===== src/rtl/twos_comp_serial.sv =====
// Bit-serial two's-complement negate / absolute-value unit.
// Operand is consumed LSB-first with the copy-through-first-1-then-invert rule.
module twos_comp_serial #(
  parameter int WIDTH = 8
) (
  input  logic             clk,
  input  logic             rst,
  input  logic             in_valid,
  output logic             in_ready,
  input  logic             mode,
  input  logic [WIDTH-1:0] a,
  output logic             out_valid,
  input  logic             out_ready,
  output logic [WIDTH-1:0] comp,
  output logic             ovf,
  output logic             busy
);

  localparam int CNT_W = (WIDTH > 1) ? $clog2(WIDTH) : 1;
  localparam logic [CNT_W-1:0] LAST_BIT = CNT_W'(WIDTH - 1);
  localparam logic [WIDTH-1:0] MOST_NEG = {1'b1, {(WIDTH-1){1'b0}}};

  typedef enum logic [1:0] {IDLE, SHIFT, DONE} state_t;

  state_t           state;
  logic [WIDTH-1:0] shift_reg;
  logic [WIDTH-1:0] comp_reg;
  logic [CNT_W-1:0] cnt;
  logic             seen_one;
  logic             invert_en;
  logic             ovf_reg;
  logic             capture_inv;
  logic             bit_out;

  // Abs mode only inverts negative operands; negate mode always does.
  assign capture_inv = ~mode | a[WIDTH-1];
  assign bit_out     = (invert_en & seen_one) ? ~shift_reg[0] : shift_reg[0];

  always_ff @(posedge clk or posedge rst) begin
    if (rst) begin
      state     <= IDLE;
      shift_reg <= '0;
      comp_reg  <= '0;
      cnt       <= '0;
      seen_one  <= 1'b0;
      invert_en <= 1'b0;
      ovf_reg   <= 1'b0;
    end else begin
      case (state)
        IDLE: begin
          if (in_valid) begin
            shift_reg <= a;
            invert_en <= capture_inv;
            ovf_reg   <= capture_inv && (a == MOST_NEG);
            cnt       <= '0;
            seen_one  <= 1'b0;
            state     <= SHIFT;
          end
        end
        SHIFT: begin
          // Result bits enter at the MSB so the LSB lands in bit 0 after WIDTH shifts.
          comp_reg  <= {bit_out, comp_reg[WIDTH-1:1]};
          shift_reg <= shift_reg >> 1;
          seen_one  <= seen_one | shift_reg[0];
          cnt       <= cnt + CNT_W'(1);
          if (cnt == LAST_BIT) begin
            state <= DONE;
          end
        end
        DONE: begin
          if (out_ready) begin
            state <= IDLE;
          end
        end
        default: state <= IDLE;
      endcase
    end
  end

  assign in_ready  = (state == IDLE);
  assign out_valid = (state == DONE);
  assign busy      = (state != IDLE);
  assign comp      = comp_reg;
  assign ovf       = ovf_reg;

endmodule


===== config.mk =====
export PLATFORM = ihp-sg13g2
export DESIGN_NAME = twos_comp_serial
export DESIGN_NICKNAME = d
export VERILOG_FILES = /design/src/rtl/twos_comp_serial.sv
export SDC_FILE = /design/constraint.sdc
export NUM_CORES = 1
export LEC_CHECK = 0
export ABC_AREA = 1
export BUFFER_PORTS_ARGS = -buffer_cell sg13g2_buf_2
export CORE_MARGIN = 17
export CORE_UTILIZATION = 48
export CTS_CLUSTER_SIZE = 8
export DETAILED_ROUTE_END_ITERATION = 10
export GPL_TIMING_DRIVEN = 0
export PLACE_DENSITY = 0.74
export SLEW_MARGIN = 20
export SYNTH_ARGS = -nofsm -noshare
export SYNTH_HDL_FRONTEND = slang
export SYNTH_SLANG_ARGS = --single-unit
export TNS_END_PERCENT = 5

===== constraint.sdc =====
create_clock -name clk -period 0.8 [get_ports clk]
set_input_delay 0.12 -clock clk [delete_from_list [all_inputs] [get_ports clk]]
set_output_delay 0.12 -clock clk [all_outputs]
set_load 0.05 [all_outputs]

Word level (Yosys, flattened, before mapping)
Index checks and enable logic that the tools add are counted.
Storage, ports and cells
  bits in registers: 24
  output and inout bits: 12
  logic and storage cells: 38
  bits of input ports: 13
Cells by class
  mux-type cells: 11
  bitwise gates (word level): 5
  reduce and logical (&&, ||, !) cells: 7
  equality and inequality tests: 7
  add/sub/neg operators: 1
Operators with widths (number)
  8-bit one-hot mux with 2 select lines: 1
  8-bit == test, second input constant: 1
  8-bit two-way mux: 1
  2-bit two-way mux: 3
  2-bit one-hot mux with 3 select lines: 1
  3-bit one-hot mux with 2 select lines: 1
  2-bit != test, second input constant: 2
  2-bit AND reduction: 2
  2-bit nonzero test: 2
  3-bit by 1-bit adder with 3-bit output, second input constant: 1
  3-bit == test, second input constant: 1
  3-bit two-way mux: 1
  3-bit AND reduction: 1
  2-bit by 1-bit == test with 1-bit output, second input constant: 1
  2-bit == test, second input constant: 1
  2-bit zero test: 1
  1-bit two-way mux: 2
  2-bit by 1-bit != test with 1-bit output, second input constant: 1
  1-bit NOT: 2
  1-bit OR: 2
  1-bit one-hot mux with 2 select lines: 1
  1-bit AND: 1
  1-bit logical AND: 1

Longest topological paths before layout
Gate-level depths: netlist of the first run.
  depth in word-level cells: 3
  depth in mapped cells: 6
  mapped depth without buffers: 6

Worst setup path after synthesis of the first run
No wires, ideal clock.
  path type: register -> register
  from: reg state[0]
  to: reg ovf_reg (netlist: ovf)
  cell stages (with the launch flop): 6
  setup time: 0.118 ns
  period minus slack after synthesis: 1.100 ns
  path slack: -0.300 ns
  required time: 0.682 ns
  buffers on the path: 0
  arrival: 0.982 ns
  path through: dfrbpq_1 > nor2_1 > nand2_1 > inv_1 > nand2_1 > nand2_1
On the way
  longest elaborated chain between the ends: 2
RTL lines
  start: declaration: line 25  | state_t state;
  start signal: assignment: line 41  | state <= IDLE;
  start signal: assignment: line 57  | state <= SHIFT;
  start signal: assignment: line 67  | state <= DONE;
  2-bit zero test
  named net in_ready: line 9  | output logic in_ready,
  2-bit AND reduction (no line)
  end signal: assignment: line 54  | ovf_reg <= capture_inv && (a == MOST_NEG);
  end: declaration: line 31  | logic ovf_reg;
The timed path passes the listed nets, and every way through them passes these cells.
A chain may end at the register's enable or synchronous reset.

Worst setup path in the final report of the first run
  from: reg state[1]
  to: reg shift_reg[6]
On the way
  longest elaborated chain between the ends: 3
  elaborated cells between the ends (all ways): 6
  classes of those cells: eq/ne (2); mux (1); reduce/logical (3)
RTL lines
  2-bit by 1-bit == test with 1-bit output or 2-bit zero test (tied branches): line 49  | case (state)
  2-bit nonzero test (no line) or 2-bit != test (tied branches)
  2-bit AND reduction (no line)
  end signal: assignment: line 63  | shift_reg <= shift_reg >> 1;
  end: declaration: line 26  | logic [WIDTH-1:0] shift_reg;
Several ways; a longest one is shown, not always the timed one.

==> flow_summary.json, run 1 <==
{
  "min_period_over_period": 1.05,
  "final_max_slew_viol_count": 0,
  "design_area_sq_um": 2610,
  "cts-root-buf": "buf_2",
  "postRouteAntennaNets": 0,
  "use_metal4": 0,
  "route.vias.total": 948,
  "cellPowerDensity_nw_per_um2": 2060,
  "hold_viol_final": 0,
  "cp_data_arrival_time_ns": 0.93,
  "port_buffers": 24,
  "cp-end-kind": "flop",
  "fmax_mhz": 1190,
  "crit_chain": "inv_4 > nand2_2 > buf_8 > buf_1 > o21ai_1 > a21oi_2",
  "max_cap_viol_count": 0,
  "finalNonFillerCells": 163,
  "drive_gt1_frac": 0.356,
  "area_growth_syn_to_layout_pct": 30.1,
  "synthCells": 115,
  "top_usage_layer": "Metal2",
  "power.share.sequential": 0.489,
  "slowest_delay_ns": 0.22,
  "seq_area_frac_synth": 0.586,
  "skew_ns": 0.00372,
  "synth_top_area_share": 0.586,
  "ctsHoldBuffers": 0,
  "relSlewSlack": 0.908,
  "synth_nets": 128,
  "grt_pass1_wl_mm": 5.76,
  "worst_slack_ns": -0.0436,
  "hold_ws_ns": 0.108,
  "syn_area_sq_um": 2000,
  "grt_use_metal2": 0.149,
  "ys_dominant_reg_cell": "dfrbpq_1",
  "cts_buffers": 5,
  "swShare": 0.322,
  "combPwrFrac": 0.434,
  "die_w_um": 98.6,
  "overflow": 0,
  "yosysMostFrequentCell": "dfrbpq_1",
  "hp-start": "a[7]",
  "ys.warnings.count": 1,
  "reg2reg_from": "state[1]",
  "p_switching_mw": 1.73,
  "viasPerCell": 5.82,
  "nWellTaps": 0,
  "nets": 175,
  "cts-htree-levels": 2,
  "cts_tree": "built",
  "worstMarginPinSlew_ns": 0.231,
  "p_int_mw": 3.65,
  "grt_util_metal3": 0.0789,
  "cp_max_fo": 4,
  "cts.clk_slew.worst_paths_ns": 0.07,
  "ys_seq_elements": 24,
  "criticalPathCategory": "flop to flop",
  "yosys.area.top_type": "dfrbpq_1",
  "setup_viol": 12,
  "critPathLaunchType": "flop",
  "grt_pass1_vias": 957,
  "io_pins": 25,
  "drt-wirelength-per-cell_um": 22.2,
  "drv_fanout": 0,
  "p_clk_frac": 0.078,
  "failed_checks": "setup timing",
  "ir_worst_vdd_uv": 14800,
  "die_h_um": 98.6,
  "drtIter0Drc": 34,
  "startpoint": "state[1]",
  "hpwl_mm": 2.62,
  "cp.required_ns": 0.89,
  "row_count": 16,
  "hold_class": "primary input to flop",
  "reg2reg_slack_ns": -0.04,
  "initial_core_util": 0.515,
  "synth_common_cells": "dfrbpq_1, nand2_1, nor2_1",
  "status": "finished, violations left",
  "p_leak_nw": 99.2,
  "rsz0062_at_grt": "yes",
  "drt-pass1-iter-count": 4,
  "dieArea_sq_um": 9730,
  "syn-mean-instance-area_sq_um": 17.4,
  "synthTopCellsByArea": "dfrbpq_1, mux2_1, o21ai_1",
  "design.core.area_sq_um": 3890,
  "track_usage": 0.0549,
  "period_needed_ns": 0.844,
  "nFillCells": 189,
  "synthDistinctLibCells": 17,
  "clock-sinks": 24,
  "insertion_delay_ns": 0.20,
  "grt_max_degree": 9,
  "place_area_sq_um": 2280,
  "post-route-drc-count": 0,
  "clock_tree.buffer_depth": 2,
  "diodes": 0,
  "antenna_found_initial": 0,
  "cp_slowest_cell": "dfrbpq_2",
  "dp_cells": 146,
  "wl_mm": 3.62,
  "place.gp.congestion": 0.460
}
==> worst max-delay path: cells and delay by family (launching register included) <==
| kind | cells | cell delay [ns] |
|---|---|---|
| buffers and inverters | 3 | 0.22 |
| DFF | 1 | 0.22 |
| and+or+nand+nor | 1 | 0.10 |
| AOI/OAI and AO/OA | 2 | 0.20 |
==> power by group through the flow <==
stage / Combinational (mW) / Sequential (mW) / Clock (mW)
final: 2.33 / 2.63 / 0.417
after floorplan: 1.01 / 2.89 / 0
after global routing: 2.49 / 2.67 / 0.474
after global placement: 1.68 / 2.62 / 0
after detailed placement: 1.76 / 2.64 / 0
after CTS: 2.10 / 2.62 / 0.427
==> area by class of cell <==
class	instances	area, sq um	share of cell area
Buffer	3	70.8	0.0271
Timing Repair Buffer	40	457	0.175
Clock buffer	8	67.1	0.0257
Sequential cell	24	1180	0.452
Inverter	12	74.4	0.0285
Multi-Input combinational cell	76	760	0.291
==> what timing repair did <==
| item | 4_1_cts | 5_1_grt |
|---|---|---|
| pin swaps | 4 | 5 |
| gates resized for setup | 20 | 13 |
| endpoints found under the setup margin | 18 | 22 |
| setup buffers | 6 | 4 |
==> layout by cell type, fill, tap and decap left out <==
master and instances:
inv_1 9, nand2_2 4, inv_4 1, nand3_1 4, a21oi_1 5, nor2_1 11
buf_2 29, buf_4 2, buf_16 2, dfrbpq_1 22, buf_1 13, o21ai_1 13
inv_2 2, dfrbpq_2 2, nor2_2 6, buf_8 5, nand2b_1 4, a21oi_2 5
mux2_1 7, nand2_1 13, xor2_1 1, nor2b_1 1, nor3_1 2
==> layer usage <==
layer   wire, um  vias to the layer above
Metal2      2010                      442
Metal5         0                        -
Metal3      1520                       23
Metal4        91                        0
Metal1         -                      483
==> kinds of logic (layout without fill, tap and decap cells) <==
group                  count (synthesis)  in the layout  share of synthesized area
multiplexers                           7              7                     0.0633
buffers and inverters                 15             63                     0.0606
AO/OA/AOI/OAI                         23             23                      0.104
AND/OR/NAND/NOR                       45             45                      0.178
flip-flops                            24             24                      0.586
XOR/XNOR                               1              1                    0.00724
==> final timing paths <==
kind                                endpoint  cells after the start
worst min register to register      seen_one                      2
worst min-delay path            shift_reg[7]                      3
worst max register to register  shift_reg[6]                      6
worst max-delay path            shift_reg[6]                      6
max in group asynchronous            comp[4]                      4
min in group asynchronous       shift_reg[3]                      3
==> stage by stage <==
step                setup TNS, ns  total power [mW]  utilization  setup WS, ns
floorplan                       0              3.91            -       0.00462
global placement            -4.14              4.30        0.574        -0.155
detailed placement          -2.75              4.41        0.587        -0.263
CTS                        -0.162              5.15        0.644       -0.0369
global route                -1.19              5.64        0.671       -0.0934
finish                     -0.344              5.38        0.671       -0.0436
Note: power is estimated with default switching activity, not from simulation.
==> inputs of run 2 (changes only) <==
--- a/config.mk
+++ b/config.mk
@@ -13,6 +13,7 @@
 export DETAILED_ROUTE_END_ITERATION = 10
 export GPL_TIMING_DRIVEN = 0
 export PLACE_DENSITY = 0.74
+export SETUP_SLACK_MARGIN = 0.4
 export SLEW_MARGIN = 20
 export SYNTH_ARGS = -nofsm -noshare
 export SYNTH_HDL_FRONTEND = slang
==> run 2 against run 1 <==
The flow still finishes with violations (setup timing). Critical path type unchanged. Clock skew shrank 0.00099 ns. Combinational power grew 17%. Cell count shrank 0.61%. Clock power shrank 2%. Design area grew 8.7%. Core utilization grew 5.8 points. Count of clock-buffer cells in the layout is the same. Critical path depth is the same. Hold slack gained 0.012 ns. Highest routed layer unchanged.
==> flow_summary.json, run 2 (same netlist as run 1, synthesis figures left out) <==
{
  "status": "finished, violations left",
  "failed_checks": "setup timing",
  "reg2reg_slack_ns": -0.05,
  "worstMarginPinSlew_ns": 0.175,
  "cp-end-kind": "flop",
  "viasPerCell": 5.69,
  "seq_area_sq_um": 1190,
  "hold_viol_final": 0,
  "post-route-drc-count": 0,
  "drt-pass1-iter-count": 4,
  "utilization": 0.729,
  "postRouteAntennaNets": 0,
  "route.vias.total": 921,
  "fmax_mhz": 1180,
  "mostFrequentLayoutCells": "buf_2, buf_8, dfrbpq_1",
  "setup_viol": 12,
  "die_w_um": 98.6,
  "relSlewSlack": 0.930,
  "nets": 174,
  "final_max_slew_viol_count": 0,
  "track_usage": 0.0586,
  "rsz0062_at_grt": "yes",
  "critPathLaunchType": "flop",
  "skew_ns": 0.00273,
  "drtIter0Drc": 26,
  "drive_gt1_frac": 0.432,
  "place_area_sq_um": 2280,
  "diodes": 0,
  "cts_buffers": 5,
  "design_area_sq_um": 2840,
  "dieArea_sq_um": 9730,
  "clock-sinks": 24,
  "nFillCells": 169,
  "period_needed_ns": 0.846,
  "row_count": 16,
  "max_cap_viol_count": 0,
  "post-place-ws_ns": -0.266,
  "cp_max_fo": 8,
  "cp_data_arrival_time_ns": 0.93,
  "initial_core_util": 0.515,
  "cts-htree-levels": 2,
  "port_buffers": 24,
  "grt_max_degree": 9,
  "design.core.area_sq_um": 3890,
  "hold_class": "primary input to flop",
  "cts-root-buf": "buf_2",
  "place.gp.congestion": 0.470,
  "ctsHoldBuffers": 0,
  "antenna_found_initial": 0,
  "min_period_over_period": 1.06,
  "p_leak_nw": 93.9,
  "layout_commonest_cell": "buf_2",
  "power_mw": 5.85,
  "nWellTaps": 0,
  "hpwl_mm": 2.73,
  "cts.clk_slew.worst_paths_ns": 0.07,
  "cts_tree": "built",
  "multiInputGateArea_sq_um": 748,
  "drt-wirelength-per-cell_um": 23.1,
  "grt_pass1_wl_mm": 6.07,
  "die_h_um": 98.6,
  "ir_worst_vdd_uv": 13800,
  "io_pins": 25,
  "drv_fanout": 0,
  "wl_mm": 3.74,
  "overflow": 0,
  "hold_ws_ns": 0.120,
  "grt_pass1_vias": 960,
  "insertion_delay_ns": 0.20,
  "area_growth_syn_to_layout_pct": 41.4,
  "clock_tree.buffer_depth": 2,
  "criticalPathCategory": "flop to flop",
  "worst_slack_ns": -0.0464,
  "cellPowerDensity_nw_per_um2": 2060,
  "cp.required_ns": 0.88
}
## run 2: changes by cell type in the layout (fill, tap and decap cells not counted), moves of 6 or more
| cell | change |
|---|---|
| dfrbpq_2 | +8 |
| buf_1 | -6 |
| buf_8 | +12 |
| buf_2 | -10 |
| dfrbpq_1 | -8 |
## run 2: per-stage QoR
step | TNS [ns] | std cells
after CTS | -0.186 | 162
after global routing | -1.09 | 162
final | -0.281 | 162
after floorplan | 0 | 115
after global placement | -4.17 | 139
after detailed placement | -2.67 | 146
## run 2: layout make-up
class | instances | area share
Sequential cell | 24 | 0.421
Clock buffer | 8 | 0.0237
Inverter | 12 | 0.0269
Timing Repair Buffer | 39 | 0.240
Multi-Input combinational cell | 76 | 0.264
Buffer | 3 | 0.0250
## run 2: power breakdown
| group | internal (mW) | switching, mW | total [mW] |
|---|---|---|---|
| combinational | 1.49 | 1.24 | 2.73 |
| sequential | 2.40 | 0.312 | 2.72 |
| clock | 0.167 | 0.240 | 0.407 |
## run 2: worst max-delay path: stages (launching register included)
cell and delay [ns]:
dfrbpq_2 0.22, inv_4 0.04, nand2_2 0.10, buf_8 0.11, buf_16 0.08, o21ai_1 0.10
a21oi_1 0.09
## run 2: worst paths after layout
kind | startpoint | endpoint | cells after the start
setup / recovery | state[1] | shift_reg[3] | 6
setup reg to reg | state[1] | shift_reg[3] | 6
hold / removal | a[7] | shift_reg[7] | 3
min in group asynchronous | rst | shift_reg[3] | 3
max in group asynchronous | rst | shift_reg[6] | 4
hold reg to reg | seen_one | seen_one | 2
## run 2: layer usage
| layer | track usage | up-vias | wire length (um) |
|---|---|---|---|
| Metal3 | 0.0820 | 27 | 1460 |
| Metal1 | - | 484 | - |
| Metal5 | 0 | - | 0 |
| Metal2 | 0.163 | 410 | 2190 |
| Metal4 | 0 | 0 | 98 |
## run 2: what timing repair did
action,4_1_cts,5_1_grt
endpoints found under the hold margin,0,0
setup buffers,8,0
resized for setup,61,10
pin swaps,7,6
endpoints found under the setup margin,57,36
==> inputs of run 3 (changes only) <==
--- a/config.mk
+++ b/config.mk
@@ -18,4 +18,4 @@
 export SYNTH_ARGS = -nofsm -noshare
 export SYNTH_HDL_FRONTEND = slang
 export SYNTH_SLANG_ARGS = --single-unit
-export TNS_END_PERCENT = 5
+export TNS_END_PERCENT = 100
==> run 3 against run 2 <==
The run still ends with setup timing unresolved. Critical endpoint is now state[1]. Clock skew is 0.0089 ns higher. Sequential power decreased by 1%. Maximum frequency grew 4.2%. Register-to-register slack gained 0.03 ns. Routed wire length down 1.3%. Critical path type unchanged. Highest routed layer unchanged.
==> flow_summary.json, run 3 (same netlist as run 1, synthesis figures left out) <==
{
  "status": "finished, violations left",
  "failed_checks": "setup timing",
  "min_period_over_period": 1.01,
  "hold_class": "primary input to flop",
  "reg2reg_slack_ns": -0.01,
  "top_usage_layer": "Metal2",
  "ir_worst_vdd_uv": 11100,
  "combPwrFrac": 0.484,
  "nets": 186,
  "port_buffers": 24,
  "criticalPathCategory": "flop to flop",
  "die_h_um": 98.6,
  "die_w_um": 98.6,
  "critPathBufInv": 3,
  "row_count": 16,
  "mostFrequentLayoutCells": "buf_2, buf_8, buf_1",
  "p_int_mw": 4.15,
  "diodes": 0,
  "track_usage": 0.0603,
  "drv_fanout": 0,
  "overflow": 0,
  "grt_util_metal3": 0.0886,
  "fmax_mhz": 1230,
  "cts-htree-levels": 2,
  "slowest_delay_ns": 0.23,
  "drtIter0Drc": 58,
  "dp_cells": 146,
  "io_pins": 25,
  "wl_mm": 3.70,
  "rsz0062_at_grt": "yes",
  "cts_buffers": 5,
  "cts-root-buf": "buf_2",
  "design.core.area_sq_um": 3890,
  "cp-end-kind": "flop",
  "p_leak_nw": 87.1,
  "cts_tree": "built",
  "setup_viol": 3,
  "drt-pass1-iter-count": 4,
  "area_growth_syn_to_layout_pct": 47.1,
  "hold_viol_final": 0,
  "cellPowerDensity_nw_per_um2": 2040,
  "cp_max_fo": 7,
  "p_clk_frac": 0.070,
  "grt_max_degree": 9,
  "route.vias.total": 918,
  "p_switching_mw": 1.86,
  "hpwl_mm": 2.57,
  "dieArea_sq_um": 9730,
  "clock-sinks": 24,
  "grt_pass1_vias": 964,
  "initial_core_util": 0.515,
  "nFillCells": 165,
  "skew_ns": 0.0117,
  "critPathLaunchType": "flop",
  "cpLargestDelayFamily": "simple AND/OR/NAND/NOR gates",
  "drt-wirelength-per-cell_um": 21.2,
  "relSlewSlack": 0.943,
  "swShare": 0.310,
  "place.gp.congestion": 0.473,
  "antenna_found_initial": 0,
  "grt_pass1_wl_mm": 6.16,
  "cp_slowest_cell": "dfrbpq_2",
  "cts.clk_slew.worst_paths_ns": 0.08,
  "timing.setup.tns_ns": -0.0175,
  "finalNonFillerCells": 174,
  "viasPerCell": 5.28,
  "max_cap_viol_count": 0,
  "final_max_slew_viol_count": 0,
  "multiInputGateArea_sq_um": 778,
  "nWellTaps": 0,
  "cp.required_ns": 0.89,
  "clock_tree.buffer_depth": 2,
  "ctsHoldBuffers": 0,
  "drive_gt1_frac": 0.466,
  "power.share.sequential": 0.446,
  "postRouteAntennaNets": 0,
  "layout_commonest_cell": "buf_2",
  "insertion_delay_ns": 0.21,
  "period_needed_ns": 0.812,
  "cp_data_arrival_time_ns": 0.90,
  "post-route-drc-count": 0,
  "crit_chain": "inv_4 > nand2_2 > buf_2 > inv_4 > nand2_2 > nand3_1 > nand2_1",
  "worst_slack_ns": -0.0119,
  "worstMarginPinSlew_ns": 0.144,
  "grt_use_metal2": 0.162,
  "use_metal4": 0,
  "seq_area_sq_um": 1200
}
-- run 3: changes by cell type in the layout (fill, tap and decap cells not counted), sizes merged --
cell  delta
buf     +12
-- run 3: stage by stage --
step                      utilization  worst slack (ns)  cell area, sq um  power, mW  hold slack, ns
after floorplan                     -            0.0150              2100       4.09           0.230
after global placement          0.595           -0.0775              2320       4.49           0.280
after detailed placement        0.608            -0.277              2370       4.59           0.285
after CTS                       0.751          -0.00510              2920       5.96          0.0849
after global routing            0.758           -0.0742              2950       6.32          0.0716
final                           0.758           -0.0119              2950       6.01          0.0914
-- run 3: repair_timing --
action / CTS / global route
setup endpoints to repair: 58 / 36
setup buffers: 18 / 2
pin swaps: 8 / 2
gates resized for setup: 56 / 3
-- run 3: power groups by stage --
stage                     registers (mW)  clock network [mW]  logic, mW
final                               2.68               0.420       2.91
after detailed placement            2.69                   0       1.89
after global placement              2.67                   0       1.82
after CTS                           2.67               0.435       2.86
after floorplan                     2.95                   0       1.14
after global routing                2.72               0.496       3.11
-- run 3: worst paths after layout --
check | from | endpoint | cells after the start
setup / recovery | state[1] | state[1] | 7
hold / removal | a[7] | shift_reg[7] | 3
setup reg to reg | state[1] | state[1] | 7
hold reg to reg | invert_en | invert_en | 2
max in group asynchronous | rst | shift_reg[5] | 4
min in group asynchronous | rst | shift_reg[7] | 3
-- run 3: worst register-to-register path, delay by kind of cell, from the launching register on --
kind | cells | stage delay [ns]
buf+inv | 3 | 0.19
flops | 1 | 0.23
simple gates | 4 | 0.29
-- run 3: cell type report --
cell class / count / share of cell area
plain buffers: 3 / 0.0209
repair buffers: 51 / 0.257
clock buffers: 8 / 0.0228
inverters: 12 / 0.0295
flip-flops and latches: 24 / 0.406
multi-input cells: 76 / 0.264
-- run 3: per-layer routing --
layer   share of wire  wire (um)
Metal2           0.56       2070
Metal3           0.41       1530
Metal5              0          0
Metal4          0.027        100
